The PDK used here is IHP SG13G2 with a modified .lib file: the timing, capacitance and power values were changed, while the .lef, .gds and wire RC files are unchanged. All results below are for the modified .lib, and differ from what the original PDK gives.

===== src/rtl/serial_pattern_tx.sv =====
// Serial frame transmitter: loads up to WIDTH bits and shifts them out LSB first, stallable by hold.
// Optional build macro SERIAL_PATTERN_EXPECT_EN adds a 3-bit history and the expect_o decode.
module serial_pattern_tx #(
    parameter int WIDTH = 10,
    parameter int LW    = 4
) (
    input  logic             clock,
    input  logic             reset_n,
    input  logic             load_valid,
    output logic             load_ready,
    input  logic [WIDTH-1:0] load_data,
    input  logic [LW-1:0]    load_len,
    input  logic             hold,
    output logic             bit_out,
    output logic             bit_valid,
    output logic             last,
    output logic             done,
    output logic [1:0]       expect_o
);

    typedef enum logic [1:0] {
        IDLE  = 2'd0,
        SHIFT = 2'd1,
        DONE  = 2'd2
    } state_t;

    state_t           state;
    state_t           state_nxt;
    logic [WIDTH-1:0] shreg;
    logic [LW-1:0]    cnt;
    logic             accept;

    // Zero or oversize lengths mean "send the full frame".
    function automatic logic [LW-1:0] clamp_len(input logic [LW-1:0] len);
        if (len == '0 || len > LW'(WIDTH)) begin
            return LW'(WIDTH);
        end
        return len;
    endfunction

    assign accept = load_valid && load_ready;

    always_ff @(posedge clock or negedge reset_n) begin
        if (!reset_n) begin
            state <= IDLE;
        end else begin
            state <= state_nxt;
        end
    end

    always_comb begin
        state_nxt = state;
        case (state)
            IDLE:    if (accept) state_nxt = SHIFT;
            SHIFT:   if (bit_valid && cnt == LW'(1)) state_nxt = DONE;
            DONE:    state_nxt = IDLE;
            default: state_nxt = IDLE;
        endcase
    end

    always_comb begin
        load_ready = 1'b0;
        bit_valid  = 1'b0;
        bit_out    = 1'b0;
        last       = 1'b0;
        done       = 1'b0;
        case (state)
            IDLE: load_ready = 1'b1;
            SHIFT: begin
                bit_valid = !hold;
                bit_out   = shreg[0];
                last      = (cnt == LW'(1));
            end
            DONE: done = 1'b1;
            default: ;
        endcase
    end

    always_ff @(posedge clock or negedge reset_n) begin
        if (!reset_n) begin
            shreg <= '0;
            cnt   <= '0;
        end else if (accept) begin
            shreg <= load_data;
            cnt   <= clamp_len(load_len);
        end else if (bit_valid) begin
            shreg <= shreg >> 1;
            cnt   <= cnt - LW'(1);
        end
    end

`ifdef SERIAL_PATTERN_EXPECT_EN
    // h1 is the most recently consumed bit; history spans frame boundaries.
    logic h1, h2, h3;

    always_ff @(posedge clock or negedge reset_n) begin
        if (!reset_n) begin
            h1 <= 1'b0;
            h2 <= 1'b0;
            h3 <= 1'b0;
        end else if (bit_valid) begin
            h1 <= bit_out;
            h2 <= h1;
            h3 <= h2;
        end
    end

    assign expect_o = bit_valid ? {bit_out & h1 & h3, bit_out & ~h2 & ~h3} : 2'b00;
`else
    assign expect_o = 2'b00;
`endif

endmodule


===== config.mk =====
export PLATFORM = ihp-sg13g2
export DESIGN_NAME = serial_pattern_tx
export DESIGN_NICKNAME = d
export VERILOG_FILES = /design/src/rtl/serial_pattern_tx.sv
export SDC_FILE = /design/constraint.sdc
export NUM_CORES = 1
export LEC_CHECK = 0
export BUFFER_PORTS_ARGS = -buffer_cell sg13g2_buf_4
export CAP_MARGIN = 20
export CORE_AREA = 24 24 87 90
export CTS_BUF_LIST = sg13g2_buf_8
export DETAILED_ROUTE_END_ITERATION = 8
export DIE_AREA = 0 0 111 114
export LIB_FILES = /design/modified/sg13g2_stdcell_typ_1p20V_25C.lib
export PLACE_DENSITY = 0.68
export SLEW_MARGIN = 25
export SYNTH_ARGS = -nofsm -noshare
export SYNTH_HDL_FRONTEND = slang
export SYNTH_SLANG_ARGS = --single-unit

===== constraint.sdc =====
create_clock -name clock -period 1.8 [get_ports clock]
set_clock_uncertainty 0.1 [all_clocks]
set_input_delay 0 -clock clock [delete_from_list [all_inputs] [get_ports clock]]
set_output_delay 0 -clock clock [all_outputs]
set_load 0.05 [all_outputs]

===== ihp-sg13g2_excerpts/config.mk =====
# Some lines of ihp-sg13g2/config.mk
# The design's config.mk overrides what is set with ?=.
export DONT_USE_CELLS += \
sg13g2_lgcp_1 \
sg13g2_sighold \
sg13g2_slgcp_1 \
sg13g2_dfrbp_2
export IO_PLACER_V ?= Metal2
export IO_PLACER_H ?= Metal3
export CORE_MARGIN ?= 17.5
export PLACE_DENSITY ?= 0.65
export MIN_ROUTING_LAYER    ?= Metal2
export MAX_ROUTING_LAYER    ?= Metal5

===== ihp-sg13g2_excerpts/tech.lef =====
# Some lines of ihp-sg13g2/lef/sg13g2_tech.lef
LAYER Metal2
  TYPE ROUTING ;
  DIRECTION VERTICAL ;
  PITCH 0.48 ;
  WIDTH 0.20 ;
END Metal2
LAYER Metal3
  TYPE ROUTING ;
  DIRECTION HORIZONTAL ;
  PITCH 0.42 ;
  WIDTH 0.20 ;
END Metal3
LAYER Metal4
  TYPE ROUTING ;
  DIRECTION VERTICAL ;
  PITCH 0.48 ;
  WIDTH 0.20 ;
END Metal4
LAYER Metal5
  TYPE ROUTING ;
  DIRECTION HORIZONTAL ;
  PITCH 0.42 ;
  WIDTH 0.20 ;
END Metal5
# Some lines of ihp-sg13g2/lef/sg13g2_stdcell.lef
SITE CoreSite
  CLASS CORE ;
  SIZE 0.48 BY 3.78 ;
END CoreSite

===== ihp-sg13g2_excerpts/setRC.tcl =====
# Some lines of ihp-sg13g2/setRC.tcl
# kohm/um and pF/um, for estimates until the routed wires are extracted.
set_layer_rc -layer Metal2 -resistance 2.53519E-03 -capacitance 1.69121E-04
set_layer_rc -layer Metal3 -resistance 1.54329E-03 -capacitance 1.82832E-04
set_layer_rc -layer Metal4 -resistance 6.31424E-04 -capacitance 1.66454E-04
set_layer_rc -layer Metal5 -resistance 6.84051E-04 -capacitance 8.57431E-05
set_wire_rc -signal -resistance 2.07259E-03 -capacitance 1.73072E-04
set_wire_rc -clock -resistance 2.48603E-03 -capacitance 1.44812E-04

===== ihp-sg13g2_excerpts/modified/cells.lib =====
/* modified .lib: these are not the original PDK's values */
/* Excerpt of the modified library that the flow read. It holds, for a selection of cell families,
   the type with the most instances after synthesis of the first run. It also covers part of the
   worst setup path after layout of the first run. Delay tables are given for some arcs of that
   path, cut to the rows and columns near its slews and loads. Of an arc's conditions, only those
   that set its delay on the path are kept. Further tables are examples, with their first few index
   points only. Other cells, attributes and tables are omitted. */
/* /design/modified/sg13g2_stdcell_typ_1p20V_25C.lib (modified) */
library (sg13g2_stdcell_typ_1p20V_25C) {
  delay_model : table_lookup;
  capacitive_load_unit (1,pf);
  leakage_power_unit : "1pW";
  time_unit : "1ns";
  voltage_unit : "1V";
  nom_voltage : 1.2;
  power_lut_template (POWER_7x7ds1) {
    variable_1 : input_transition_time;
    variable_2 : total_output_net_capacitance;
  }
  lu_table_template (TIMING_DELAY_7x7ds1) {
    variable_1 : input_net_transition;
    variable_2 : total_output_net_capacitance;
  }
  power_lut_template (passive_POWER_7x1ds1) {
    variable_1 : input_transition_time;
  }
  cell (sg13g2_a22oi_1) {
    area : 10.8486;
    cell_leakage_power : 227.739;
    pin (Y) {
      direction : "output";
      function : "!((A1*A2)+(B1*B2))";
      timing () {
        related_pin : "A1";
        timing_sense : negative_unate;
        timing_type : combinational;
        cell_rise (TIMING_DELAY_7x7ds1) {
          index_1 ("0.0186, 0.0966, 0.174");
          index_2 ("0.001, 0.0234");
          values ( \
            "0.0492085, 0.16885", \
            "0.0746455, 0.199159", \
            "0.089772, 0.224387" \
          );
        }
      }
    }
    pin (A1) {
      direction : "input";
      capacitance : 0.00260703;
    }
    pin (A2) {
      direction : "input";
      capacitance : 0.00260038;
    }
    pin (B1) {
      direction : "input";
      capacitance : 0.00255181;
    }
    pin (B2) {
      direction : "input";
      capacitance : 0.00253293;
    }
  }
  cell (sg13g2_and2_1) {
    area : 9.072;
    cell_leakage_power : 379.804;
    pin (X) {
      direction : "output";
      function : "(A*B)";
      timing () {
        related_pin : "A";
        timing_sense : positive_unate;
        timing_type : combinational;
        cell_rise (TIMING_DELAY_7x7ds1) {
          index_1 ("0.0186, 0.0966, 0.174");
          index_2 ("0.001, 0.0234, 0.039");
          values ( \
            "0.0596677, 0.121574, 0.160907", \
            "0.0886385, 0.151421, 0.190685", \
            "0.10765, 0.171176, 0.210643" \
          );
        }
      }
    }
    pin (A) {
      direction : "input";
      capacitance : 0.00305107;
    }
    pin (B) {
      direction : "input";
      capacitance : 0.00304334;
    }
  }
  cell (sg13g2_buf_1) {
    area : 7.2576;
    pin (X) {
      direction : "output";
      function : "A";
      timing () {
        related_pin : "A";
        timing_sense : positive_unate;
        timing_type : combinational;
        cell_fall (TIMING_DELAY_7x7ds1) {
          index_1 ("0.0186, 0.0966");
          index_2 ("0.0234, 0.039");
          values ( \
            "0.0992597, 0.131352", \
            "0.130765, 0.162918" \
          );
        }
      }
    }
    pin (A) {
      direction : "input";
      capacitance : 0.0027387;
    }
  }
  cell (sg13g2_buf_4) {
    area : 14.5152;
    cell_leakage_power : 624.105;
    pin (X) {
      direction : "output";
      function : "A";
      timing () {
        related_pin : "A";
        timing_sense : positive_unate;
        timing_type : combinational;
        cell_fall (TIMING_DELAY_7x7ds1) {
          index_1 ("0.174, 0.3294");
          index_2 ("0.001, 0.0936");
          values ( \
            "0.114563, 0.176475", \
            "0.146872, 0.213241" \
          );
        }
      }
    }
    pin (A) {
      direction : "input";
      capacitance : 0.0044796;
    }
  }
  cell (sg13g2_dfrbpq_1) {
    area : 48.9888;
    cell_leakage_power : 1010.82;
    pin (Q) {
      direction : "output";
      function : "IQ";
      timing () {
        related_pin : "CLK";
        timing_sense : non_unate;
        timing_type : rising_edge;
        cell_fall (TIMING_DELAY_7x7ds1) {
          index_1 ("0.0186, 0.0966");
          index_2 ("0.001, 0.0234");
          values ( \
            "0.239142, 0.324133", \
            "0.297436, 0.382622" \
          );
        }
      }
    }
    pin (CLK) {
      direction : "input";
      capacitance : 0.00274198;
      internal_power () {
        rise_power (passive_POWER_7x1ds1) {
          index_1 ("0.0186, 0.0966, 0.174");
          values ( \
            "0.0127038, 0.0122596, 0.0122899" \
          );
        }
      }
    }
    pin (D) {
      direction : "input";
      capacitance : 0.00140542;
    }
    pin (RESET_B) {
      direction : "input";
      capacitance : 0.00503579;
    }
    ff (IQ,IQN) {
      clear : "RESET_B'";
      clocked_on : "CLK";
      next_state : "D";
    }
  }
  cell (sg13g2_inv_1) {
    area : 5.4432;
    cell_leakage_power : 132.307;
    pin (Y) {
      direction : "output";
      function : "!(A)";
      timing () {
        related_pin : "A";
        timing_sense : negative_unate;
        timing_type : combinational;
        cell_rise (TIMING_DELAY_7x7ds1) {
          index_1 ("0.0186, 0.0966, 0.174");
          index_2 ("0.001, 0.0234");
          values ( \
            "0.0324922, 0.134137", \
            "0.0629368, 0.201259", \
            "0.0781457, 0.254427" \
          );
        }
      }
    }
    pin (A) {
      direction : "input";
      capacitance : 0.00358431;
    }
  }
  cell (sg13g2_mux2_1) {
    area : 18.144;
    cell_leakage_power : 497.605;
    pin (X) {
      direction : "output";
      function : "(!S*A0)+(S*A1)";
      timing () {
        related_pin : "S";
        timing_sense : negative_unate;
        timing_type : combinational;
        when : "(A0 * !A1)";
        cell_rise (TIMING_DELAY_7x7ds1) {
          index_1 ("0.0186, 0.0966");
          index_2 ("0.001, 0.0234");
          values ( \
            "0.12134, 0.194044", \
            "0.156306, 0.229119" \
          );
        }
      }
      internal_power () {
        related_pin : "S";
        rise_power (POWER_7x7ds1) {
          index_1 ("0.0186, 0.0966");
          index_2 ("0.001, 0.0234");
          values ( \
            "0.00925831, 0.00964652", \
            "0.00916514, 0.00953366" \
          );
        }
      }
    }
    pin (A0) {
      direction : "input";
      capacitance : 0.00330885;
    }
    pin (A1) {
      direction : "input";
      capacitance : 0.00343269;
    }
    pin (S) {
      direction : "input";
      capacitance : 0.00600987;
    }
  }
  cell (sg13g2_nand2_2) {
    area : 10.8864;
    pin (Y) {
      direction : "output";
      function : "!(A*B)";
      timing () {
        related_pin : "B";
        timing_sense : negative_unate;
        timing_type : combinational;
        cell_fall (TIMING_DELAY_7x7ds1) {
          index_1 ("0.174, 0.3294");
          index_2 ("0.001, 0.0468");
          values ( \
            "0.100431, 0.286418", \
            "0.124162, 0.359971" \
          );
        }
      }
    }
    pin (A) {
      direction : "input";
      capacitance : 0.00492063;
    }
    pin (B) {
      direction : "input";
      capacitance : 0.00502755;
    }
  }
  cell (sg13g2_nand3_1) {
    area : 9.072;
    cell_leakage_power : 232.783;
    pin (Y) {
      direction : "output";
      function : "!(A*B*C)";
      internal_power () {
        related_pin : "C";
        rise_power (POWER_7x7ds1) {
          index_1 ("0.0186, 0.0966, 0.174");
          index_2 ("0.001, 0.0234, 0.039");
          values ( \
            "0.00260777, 0.00262099, 0.00257706", \
            "0.00237236, 0.00250268, 0.00249626", \
            "0.00243877, 0.00244014, 0.00247539" \
          );
        }
      }
    }
    pin (A) {
      direction : "input";
      capacitance : 0.0025342;
    }
    pin (B) {
      direction : "input";
      capacitance : 0.00264835;
    }
    pin (C) {
      direction : "input";
      capacitance : 0.00262167;
    }
  }
  cell (sg13g2_nor2_1) {
    area : 7.2576;
    cell_leakage_power : 113.605;
    pin (Y) {
      direction : "output";
      function : "!(A+B)";
      timing () {
        related_pin : "A";
        timing_sense : negative_unate;
        timing_type : combinational;
        cell_rise (TIMING_DELAY_7x7ds1) {
          index_1 ("0.0186, 0.0966");
          index_2 ("0.001, 0.0234");
          values ( \
            "0.0583076, 0.240355", \
            "0.0911987, 0.283616" \
          );
        }
      }
    }
    pin (A) {
      direction : "input";
      capacitance : 0.00276702;
    }
    pin (B) {
      direction : "input";
      capacitance : 0.00265634;
    }
  }
  cell (sg13g2_o21ai_1) {
    area : 9.072;
    cell_leakage_power : 249.481;
    pin (Y) {
      direction : "output";
      function : "!((A1+A2)*B1)";
      timing () {
        related_pin : "A1";
        timing_sense : negative_unate;
        timing_type : combinational;
        cell_rise (TIMING_DELAY_7x7ds1) {
          index_1 ("0.0186, 0.0966");
          index_2 ("0.001, 0.0234, 0.039");
          values ( \
            "0.0855571, 0.286243, 0.42366", \
            "0.122046, 0.327721, 0.4655" \
          );
        }
      }
    }
    pin (A1) {
      direction : "input";
      capacitance : 0.00350641;
    }
    pin (A2) {
      direction : "input";
      capacitance : 0.00347422;
    }
    pin (B1) {
      direction : "input";
      capacitance : 0.00333802;
    }
  }
  cell (sg13g2_tielo) {
    area : 7.2576;
    cell_leakage_power : 91.9783;
    pin (L_LO) {
      direction : "output";
      function : "0";
    }
  }
  cell (sg13g2_xor2_1) {
    area : 14.5152;
    cell_leakage_power : 438.016;
    pin (X) {
      direction : "output";
      function : "(A^B)";
      timing () {
        related_pin : "A";
        timing_sense : non_unate;
        timing_type : combinational;
        cell_rise (TIMING_DELAY_7x7ds1) {
          index_1 ("0.0186, 0.0966");
          index_2 ("0.001, 0.0234");
          values ( \
            "0.071646, 0.232614", \
            "0.106554, 0.272996" \
          );
        }
      }
    }
    pin (A) {
      direction : "input";
      capacitance : 0.00499838;
    }
    pin (B) {
      direction : "input";
      capacitance : 0.00446798;
    }
  }
}

# results with the modified .lib
Word-level counts from Yosys, hierarchy flattened --
Index checks and enable logic that the tools add are counted. W data, S select, Z words.
Cells by class: add/subtract/negate cells 1, magnitude comparators 1, equality and inequality tests 5, muxes and demuxes 16, reduce and logical (&&, ||, !) cells 8
Operators with widths (count):
- $mux W10 | 2
- $mux W4 | 4
- $mux W1 | 7
- $eq A4 B1 Y1 const B | 1
- $gt A4 B4 Y1 const B | 1
- $logic_not A4 Y1 | 1
- $mux W2 | 2
- $ne A2 B2 Y1 const B | 2
- $pmux W2 S2 | 1
- $sub A4 B1 Y4 const B | 1
- $eq A2 B1 Y1 const B | 1
- $eq A2 B2 Y1 const B | 1
- $logic_and A1 B1 Y1 | 2
- $logic_not A2 Y1 | 1
- $reduce_and A2 Y1 | 1
- $reduce_bool A2 Y1 | 1
- $logic_not A1 Y1 | 1
- $logic_or A1 B1 Y1 | 1
Word-level totals: flip-flop bits (word level) 16, bits of input ports 18, output and inout bits 7, word-level logic and storage cells 34

Longest topological paths before layout --
Gate-level depths: netlist of the first run.
depth in word-level cells 6, depth in mapped cells 5, gate-level depth less buffers 5

Worst setup path before layout of the first run --
Ideal clock, no wire load.
path kind reg-to-reg, start point register state[1], end point register cnt[1], setup time 0.198 ns, data arrival time 1.476 ns, required time 1.502 ns, setup slack 0.027 ns, cell stages (with the launch flop) 5, path buffers 0, period minus slack after synthesis 1.773 ns, cell sequence dfrbpq_1 > nor2_1 > nand2_2 > nor4_1 > a21oi_1
Between the ends: longest elaborated chain between the ends 4, elaborated cells on any way between the ends 7, classes of those cells 1 x eq/ne; 3 x mux; 3 x reduce/logical
RTL lines:
- start: declaration | RTL line 27 | state_t state;
- start signal: assignment | RTL line 47 | state <= state_nxt;
- $logic_not A2 Y1 (*) | RTL line 67 | case (state)
- $mux W1 (*) | RTL line 67
- via load_ready | RTL line 10 | output logic load_ready,
- $logic_and A1 B1 Y1 (*) | RTL line 41 | assign accept = load_valid && load_ready;
- $mux W4 or $reduce_bool A2 Y1 (tied branches)
- end signal: assignment | RTL line 85 | cnt <= clamp_len(load_len);
- end signal: assignment | RTL line 88 | cnt <= cnt - LW'(1);
- end: declaration | RTL line 30 | logic [LW-1:0] cnt;
Mark *: on every way through the listed nets, which the timed path passes. The rest lies on a longest branch. A chain may end at the register's enable or synchronous reset.

Worst setup path in the final report of the first run --
start point register state[1], end point register shreg[4]
Between the ends: longest elaborated chain between the ends 4, elaborated cells on any way between the ends 7, classes of those cells 1 x eq/ne; 3 x mux; 3 x reduce/logical
RTL lines:
- $logic_not A2 Y1 | RTL line 67
- $mux W1 | RTL line 67
- $logic_and A1 B1 Y1 | RTL line 41
- $mux W10 or $reduce_bool A2 Y1 (tied branches)
- end signal: assignment | RTL line 84 | shreg <= load_data;
- end signal: assignment | RTL line 87 | shreg <= shreg >> 1;
- end: declaration | RTL line 29 | logic [WIDTH-1:0] shreg;
Parallel ways exist; a longest one is shown, timed or not.

Use of the excerpt's cells after synthesis of the first run --
Cells by type:
- dfrbpq_1 | count 16, area of all instances 783.8 µm²
- mux2_1 | count 14, area of all instances 254.0 µm²
- nand3_1 | count 9, area of all instances 81.6 µm²
- nor2_1 | count 5, area of all instances 36.3 µm²
- and2_1 | count 3, area of all instances 27.2 µm²
- o21ai_1 | count 3, area of all instances 27.2 µm²
- buf_4 | count 2, area of all instances 29.0 µm²
- xor2_1 | count 2, area of all instances 29.0 µm²
- a22oi_1 | count 2, area of all instances 21.7 µm²
- buf_1 | count 2, area of all instances 14.5 µm²
- inv_1 | count 2, area of all instances 10.9 µm²
- nand2_2 | count 1, area of all instances 10.9 µm²
- tielo | count 1, area of all instances 7.3 µm²
- other types (9) | count 17, area of all instances 168.7 µm²
- all cells | count 79, area of all instances 1502.2 µm²

Worst setup path after layout of the first run, arc by arc --
With extracted wires. A load is pins plus wire; the timer also models wire resistance, so a delay can differ from the table's value at that load.
Start of the path: path kind reg-to-reg, launch clock arrival 0.1259 ns
Arc by arc:
- dfrbpq_1 | arc CLK->Q, transitions rise->fall, input wire delay 0.0000 ns, input transition 0.0210 ns, output load 0.0154 pF, cell delay 0.2955 ns, arrival at the output 0.4213 ns
- nor2_1 | arc A->Y, transitions fall->rise, input wire delay 0.0001 ns, input transition 0.0856 ns, output load 0.0174 pF, cell delay 0.2259 ns, arrival at the output 0.6473 ns
- nand2_2 | arc B->Y, transitions rise->fall, input wire delay 0.0002 ns, input transition 0.2236 ns, output load 0.0364 pF, cell delay 0.2632 ns, arrival at the output 0.9107 ns
- buf_4 | arc A->X, transitions fall->fall, input wire delay 0.0004 ns, input transition 0.2050 ns, output load 0.0414 pF, cell delay 0.1481 ns, arrival at the output 1.0591 ns
- buf_1 | arc A->X, transitions fall->fall, input wire delay 0.0004 ns, input transition 0.0466 ns, output load 0.0299 pF, cell delay 0.1236 ns, arrival at the output 1.1832 ns
- mux2_1 | arc S->X, transitions fall->rise, input wire delay 0.0004 ns, input transition 0.0904 ns, output load 0.0057 pF, cell delay 0.1687 ns, arrival at the output 1.3522 ns
End of the path: data arrival time 1.3523 ns, required time 1.6395 ns, setup slack 0.2872 ns

# results with the modified .lib
==> results of run 1 <==
[worst paths after layout]
path	from	endpoint	slack [ns]	cells after the start
max in group asynchronous	reset_n	shreg[2]	1.29	2
worst max-delay path	state[1]	shreg[4]	0.29	5
worst max register to register	state[1]	shreg[4]	0.29	5
worst min-delay path	reset_n	shreg[9]	0.02	1
worst min register to register	shreg[6]	shreg[6]	0.37	2
min in group clock	load_len[1]	cnt[1]	0.02	3
[power breakdown]
group	total (W)	internal, W	switching [W]
combinational	0.000452	0.000253	0.000199
sequential	0.000858	0.000803	0.0000554
clock	0.000308	0.000210	0.0000981
[Yosys cell counts]
cell      count  area (sq um)
nor3_1        3          27.2
nand2_1       4          29.0
nor2b_2       1          12.7
dfrbpq_1     16           784
o21ai_1       3          27.2
nor2b_1       1          9.07
nand2b_1      1          9.07
tielo         1          7.26
and2_1        3          27.2
a21oi_1       2          18.1
nor4_1        1          10.9
buf_1         2          14.5
buf_4         2          29.0
a22oi_1       2          21.7
nor2_1        5          36.3
mux2_1       14           254
xor2_1        2          29.0
nand2_2       1          10.9
inv_1         2          10.9
nand2b_2      1          14.5
nand3b_1      3          38.1
nand3_1       9          81.6
[cells by family after synthesis]
kind of cell           count (synthesis)  synth area share
AND/OR/NAND/NOR                       33             0.204
AO/OA/AOI/OAI                          7            0.0446
buffers and inverters                  6            0.0362
flip-flops                            16             0.522
multiplexers                          14             0.169
XOR/XNOR                               2            0.0193
other                                  1           0.00483
[flip-flops by register name, indices dropped and copies added (netlist names)]
signal	flops
cnt	4
shreg	10
state	2
[per-stage QoR]
stage / power, W / setup slack [ns] / area (sq um) / hold WS [ns] / instances
after floorplan: 0.00118 / 0.0269 / 1510 / 0.0504 / 80
after global placement: 0.00129 / 0.352 / 1830 / 0.118 / 103
after detailed placement: 0.00130 / 0.301 / 1830 / 0.120 / 103
after CTS: 0.00163 / 0.284 / 2080 / 0.0169 / 116
after global routing: 0.00170 / 0.155 / 2080 / 0.0247 / 116
final: 0.00162 / 0.287 / 2080 / 0.0198 / 116
[worst max-delay path: cells and delay by family (launching register included)]
| family | cells | cell delay [ns] |
|---|---|---|
| buffers and inverters | 2 | 0.27 |
| flip-flops | 1 | 0.30 |
| multiplexers | 1 | 0.17 |
| AND/OR/NAND/NOR | 2 | 0.49 |
[routing by layer]
layer / up-vias / wire length, um / share of wire
Metal4: 0 / 16 / 0.0056
Metal2: 300 / 1340 / 0.47
Metal1: 361 / - / -
Metal3: 2 / 1510 / 0.53
Metal5: - / 0 / 0
[final cells by class]
class	instances	area, sq um
Clock buffer	5	118
Fill cell	209	1720
Inverter	2	10.9
Multi-Input combinational cell	56	657
Sequential cell	16	784
Tie cell	2	14.5
Timing Repair Buffer	35	495
==> impl_metrics.toml, run 1 <==
[route]
drc_errors = 0
num_vias = 663
vias_per_cell = 5.72
drt_iter0_drc = 27
wl_um = 2870
firstDrtPassIters = 4
ant_nets = 0
drt-wirelength-per-cell_um = 24.7

[clock_network]
cts_buffers = 5
clockRootBuffer = "buf_8"
clock_latency_ns = 0.13
hold_buffers = 8
postCtsSetupRepairBufs = 0
tritoncts = "built"
htree_levels = 2
clk_path_buf_depth = 2
numClockSinks = 16
clkTransAtPathRegs_ns = 0.02
cts_resized = 0

[critical_path]
worstPathMaxFanout = 8
critPathCaptureType = "flip-flop"
cp_slowest_cell = "dfrbpq_1"
path_class = "reg -> reg"
slowest_delay_ns = 0.30
worstPathRequired_ns = 1.64
setup.worst_path.start_class = "flip-flop"
cp.arrival_ns = 1.35
crit_chain = "nor2_1 > nand2_2 > buf_4 > buf_1 > mux2_1"

[sta]
worst_pin_slew_ns = 0.224
finalCritPeriodShare = 0.840
rsz0062_at_grt = "no"
setup_viol = 0
fmax_mhz = 661
finalHoldViolCount = 0
drv_fanout = 0
fin_setup_tns_ns = 0
post-route-min-period_ns = 1.51
slew_headroom = 0.911
maxSlewViolCount = 0

[synthesis]
synth-seq-cells = 16
avgSynthCellArea_sq_um = 19.0
yosysSeqAreaShare = 0.522
yosys_warnings = 1
ys_types = 22
synthCells = 79
syn-cell-area_sq_um = 1500

[final_layout]
layout_common_cells = "23 x buf_4, 16 x dfrbpq_1, 14 x mux2_1, 9 x nand3_1, 8 x dlygate4sd3_1"
diodes = 0
drive_gt1_frac = 0.276
area_growth_syn_to_layout_pct = 38.4
fin_util = 0.547
nets = 136
mostFrequentLayoutCell = "buf_4"

[die]
n_tap_cell = 0
ios = 25
die_area_sq_um = 12700
core_sq_um = 3800
rows = 16
die_y_um = 114
start_util = 0.395
die_w_um = 111

[outcome]
status = "complete, no violations"

[power_and_ir_drop]
p_leak_nw = 210
irDropWorstVdd_v = 0.00402
power_density_nw_per_um2 = 778

[placement]
dp_hpwl_um = 2300
io_buffers = 22
place_congestion = 0.525

[grt]
antenna_found_initial = 0
grtUsagemetal2 = 0.0787
use_metal4 = 0
grt_pass1_wl_um = 4820
grt.total_usage = 0.0356
gr-total-overflow = 0
grt_pass1_vias = 774
grtUsagemetal3 = 0.0651
grt-busiest-layer = "Metal2"
grt_max_degree = 9

[min_path]
hp-class = "in -> async"

[run]
drv_cap = 0
(Power assumes the default switching activity.)
==> inputs of run 2 (changes only) <==
Clock period 1.8 ns to 1.4 ns, I/O delays scaled along.
# results with the modified .lib
==> run 2 against run 1 <==
Final cell count up 1.7%. Critical endpoint is now cnt[3]. Combinational power up 31%. Critical path type unchanged. Hold slack worse by 0.014 ns. Routed wire length is 1.2% higher. Total power rose by 30%. Via count rose by 0.60%. Sequential share of layout area is 0.17 points lower. Cell area grew 0.70%. First-iteration DRC count down 22%.
==> impl_metrics.toml, run 2 (synthesis results as in run 1) <==
[final_layout]
mostFrequentLayoutCell = "buf_4"
largest_reg_flops = 10
multi_input_area_sq_um = 660
regArea_sq_um = 786
reg_top3 = "shreg: 10 flops, cnt: 4 flops, state: 2 flops"
drive_gt1_frac = 0.305
fin_util = 0.551
layout_common_cells = "23 x buf_4, 15 x dfrbpq_1, 14 x mux2_1, 9 x nand3_1, 7 x dlygate4sd3_1"
nFillCells = 217
finish.instance_area_sq_um = 2090
regMostFlops = "shreg"
final_cells = 118
diodes = 0
area_growth_syn_to_layout_pct = 39.4
nets = 138

[die]
rows = 16
die_w_um = 111
start_util = 0.395
die_y_um = 114
core_sq_um = 3800
n_tap_cell = 0
die_area_sq_um = 12700
ios = 25

[route]
num_vias = 667
firstDrtPassIters = 4
drt-wirelength-per-cell_um = 24.6
vias_per_cell = 5.65
ant_nets = 0
drt_iter0_drc = 21
wl_um = 2900
drc_errors = 0

[run]
drv_cap = 0

[critical_path]
crit_cells = 5
cp-endpoint = "cnt[3]"
path_delay_family = "simple AND/OR/NAND/NOR gates"
crit_buf_inv = 1
worstPathRequired_ns = 1.24
cp.arrival_ns = 1.14
startpoint = "state[0]"
critPathCaptureType = "flip-flop"
worstPathMaxFanout = 5
crit_chain = "nor2b_2 > buf_1 > nand3_1 > xor2_1 > a21oi_1"
cp_slowest_cell = "dfrbpq_2"
reg2reg_slack_ns = 0.10
reg2reg_from = "state[0]"
rr_worst_depth = 5
slowest_delay_ns = 0.30
path_class = "reg -> reg"
r2r-end = "cnt[3]"
setup.worst_path.start_class = "flip-flop"

[outcome]
status = "complete, no violations"

[sta]
drv_fanout = 0
finalCritPeriodShare = 0.927
fmax_mhz = 771
post-route-min-period_ns = 1.30
layout_setup_ws_ns = 0.103
finalHoldViolCount = 0
worst_pin_slew_ns = 0.205
maxSlewViolCount = 0
setup_viol = 0
slew_headroom = 0.918

[clock_network]
htree_levels = 2
clock_latency_ns = 0.13
clkTransAtPathRegs_ns = 0.02
clk_path_buf_depth = 2
clockRootBuffer = "buf_8"
numClockSinks = 16
cts_buffers = 5
tritoncts = "built"

[grt]
grt_max_degree = 9
grt.total_usage = 0.0341
antenna_found_initial = 0
grt_pass1_wl_um = 4590
grt_pass1_vias = 741
gr-total-overflow = 0

[power_and_ir_drop]
irDropWorstVdd_v = 0.00249
netSwitchingPower_w = 0.000456
combPwrFrac = 0.282
p_leak_nw = 206
power.share.sequential = 0.530
intPower_w = 0.00164
p_sw_frac = 0.218
power_w = 0.00210
power_density_nw_per_um2 = 1000
power_frac_clock = 0.188

[placement]
place_congestion = 0.516
io_buffers = 22
place_inst = 105
placed_area_sq_um = 1840
dp_hpwl_um = 2380
dp_slack_ns = 0.0641

[min_path]
holdCritStartpoint = "load_data[9]"
hp-class = "in -> reg"
-- run 2: changes by cell type in the layout (fill, tap and decap cells not counted) --
| cell | delta |
|---|---|
| dfrbpq_1 | -1 |
| buf_2 | +1 |
| buf_1 | +2 |
| inv_2 | +1 |
| nor2_1 | -1 |
| inv_1 | -1 |
| dfrbpq_2 | +1 |
| dlygate4sd3_1 | -1 |
| nor2_2 | +1 |
-- run 2: repair_timing --
| item | CTS | global route |
|---|---|---|
| endpoints found under the setup margin | 0 | 12 |
| resized for setup | 0 | 2 |
| hold endpoints to repair | 7 | 0 |
| hold buffers | 7 | 0 |
| setup buffers | 0 | 1 |
-- run 2: cell type report --
cell class / count / share of cell area
Sequential cell: 16 / 0.375
Multi-Input combinational cell: 56 / 0.315
Timing Repair Buffer: 37 / 0.240
Clock buffer: 5 / 0.0563
Tie cell: 2 / 0.00693
Inverter: 2 / 0.00607
-- run 2: power groups by stage --
stage / registers [W] / clock network [W] / logic (W)
after CTS: 0.00111 / 0.000403 / 0.000591
after global routing: 0.00113 / 0.000419 / 0.000651
after global placement: 0.00111 / 0 / 0.000563
after detailed placement: 0.00112 / 0 / 0.000574
after floorplan: 0.00109 / 0 / 0.000438
final: 0.00111 / 0.000395 / 0.000592
-- run 2: metrics by stage --
| stage | TNS, ns | hold slack, ns |
|---|---|---|
| 6_report | 0 | 0.00574 |
| 3_3_place_gp | 0 | 0.118 |
| 5_1_grt | -0.0280 | 0.0208 |
| 2_1_floorplan | -0.262 | 0.0504 |
| 3_5_place_dp | 0 | 0.121 |
| 4_1_cts | 0 | 0.00368 |
-- run 2: worst min path at each step --
stage                     to  slack, ns  cells past startpoint
floorplan             cnt[0]       0.05                      0
global placement    shreg[2]       0.12                      2
detailed placement  shreg[8]       0.12                      2
CTS                 shreg[0]      0.004                      3
global route        shreg[9]       0.02                      1
finish              shreg[9]      0.006                      3
-- run 2: worst register-to-register path: cells and delay by family (launching register included) --
kind / cells / stage delay, ns
and+or+nand+nor: 2 / 0.34
AOI/OAI and AO/OA: 1 / 0.08
DFF: 1 / 0.30
buffers and inverters: 1 / 0.12
xor gates and xnor gates: 1 / 0.16
-- run 2: metal layers --
layer,GRT usage,routed length [um]
Metal5,0,0
Metal4,0,35
Metal3,0.0611,1470
Metal2,0.0771,1400
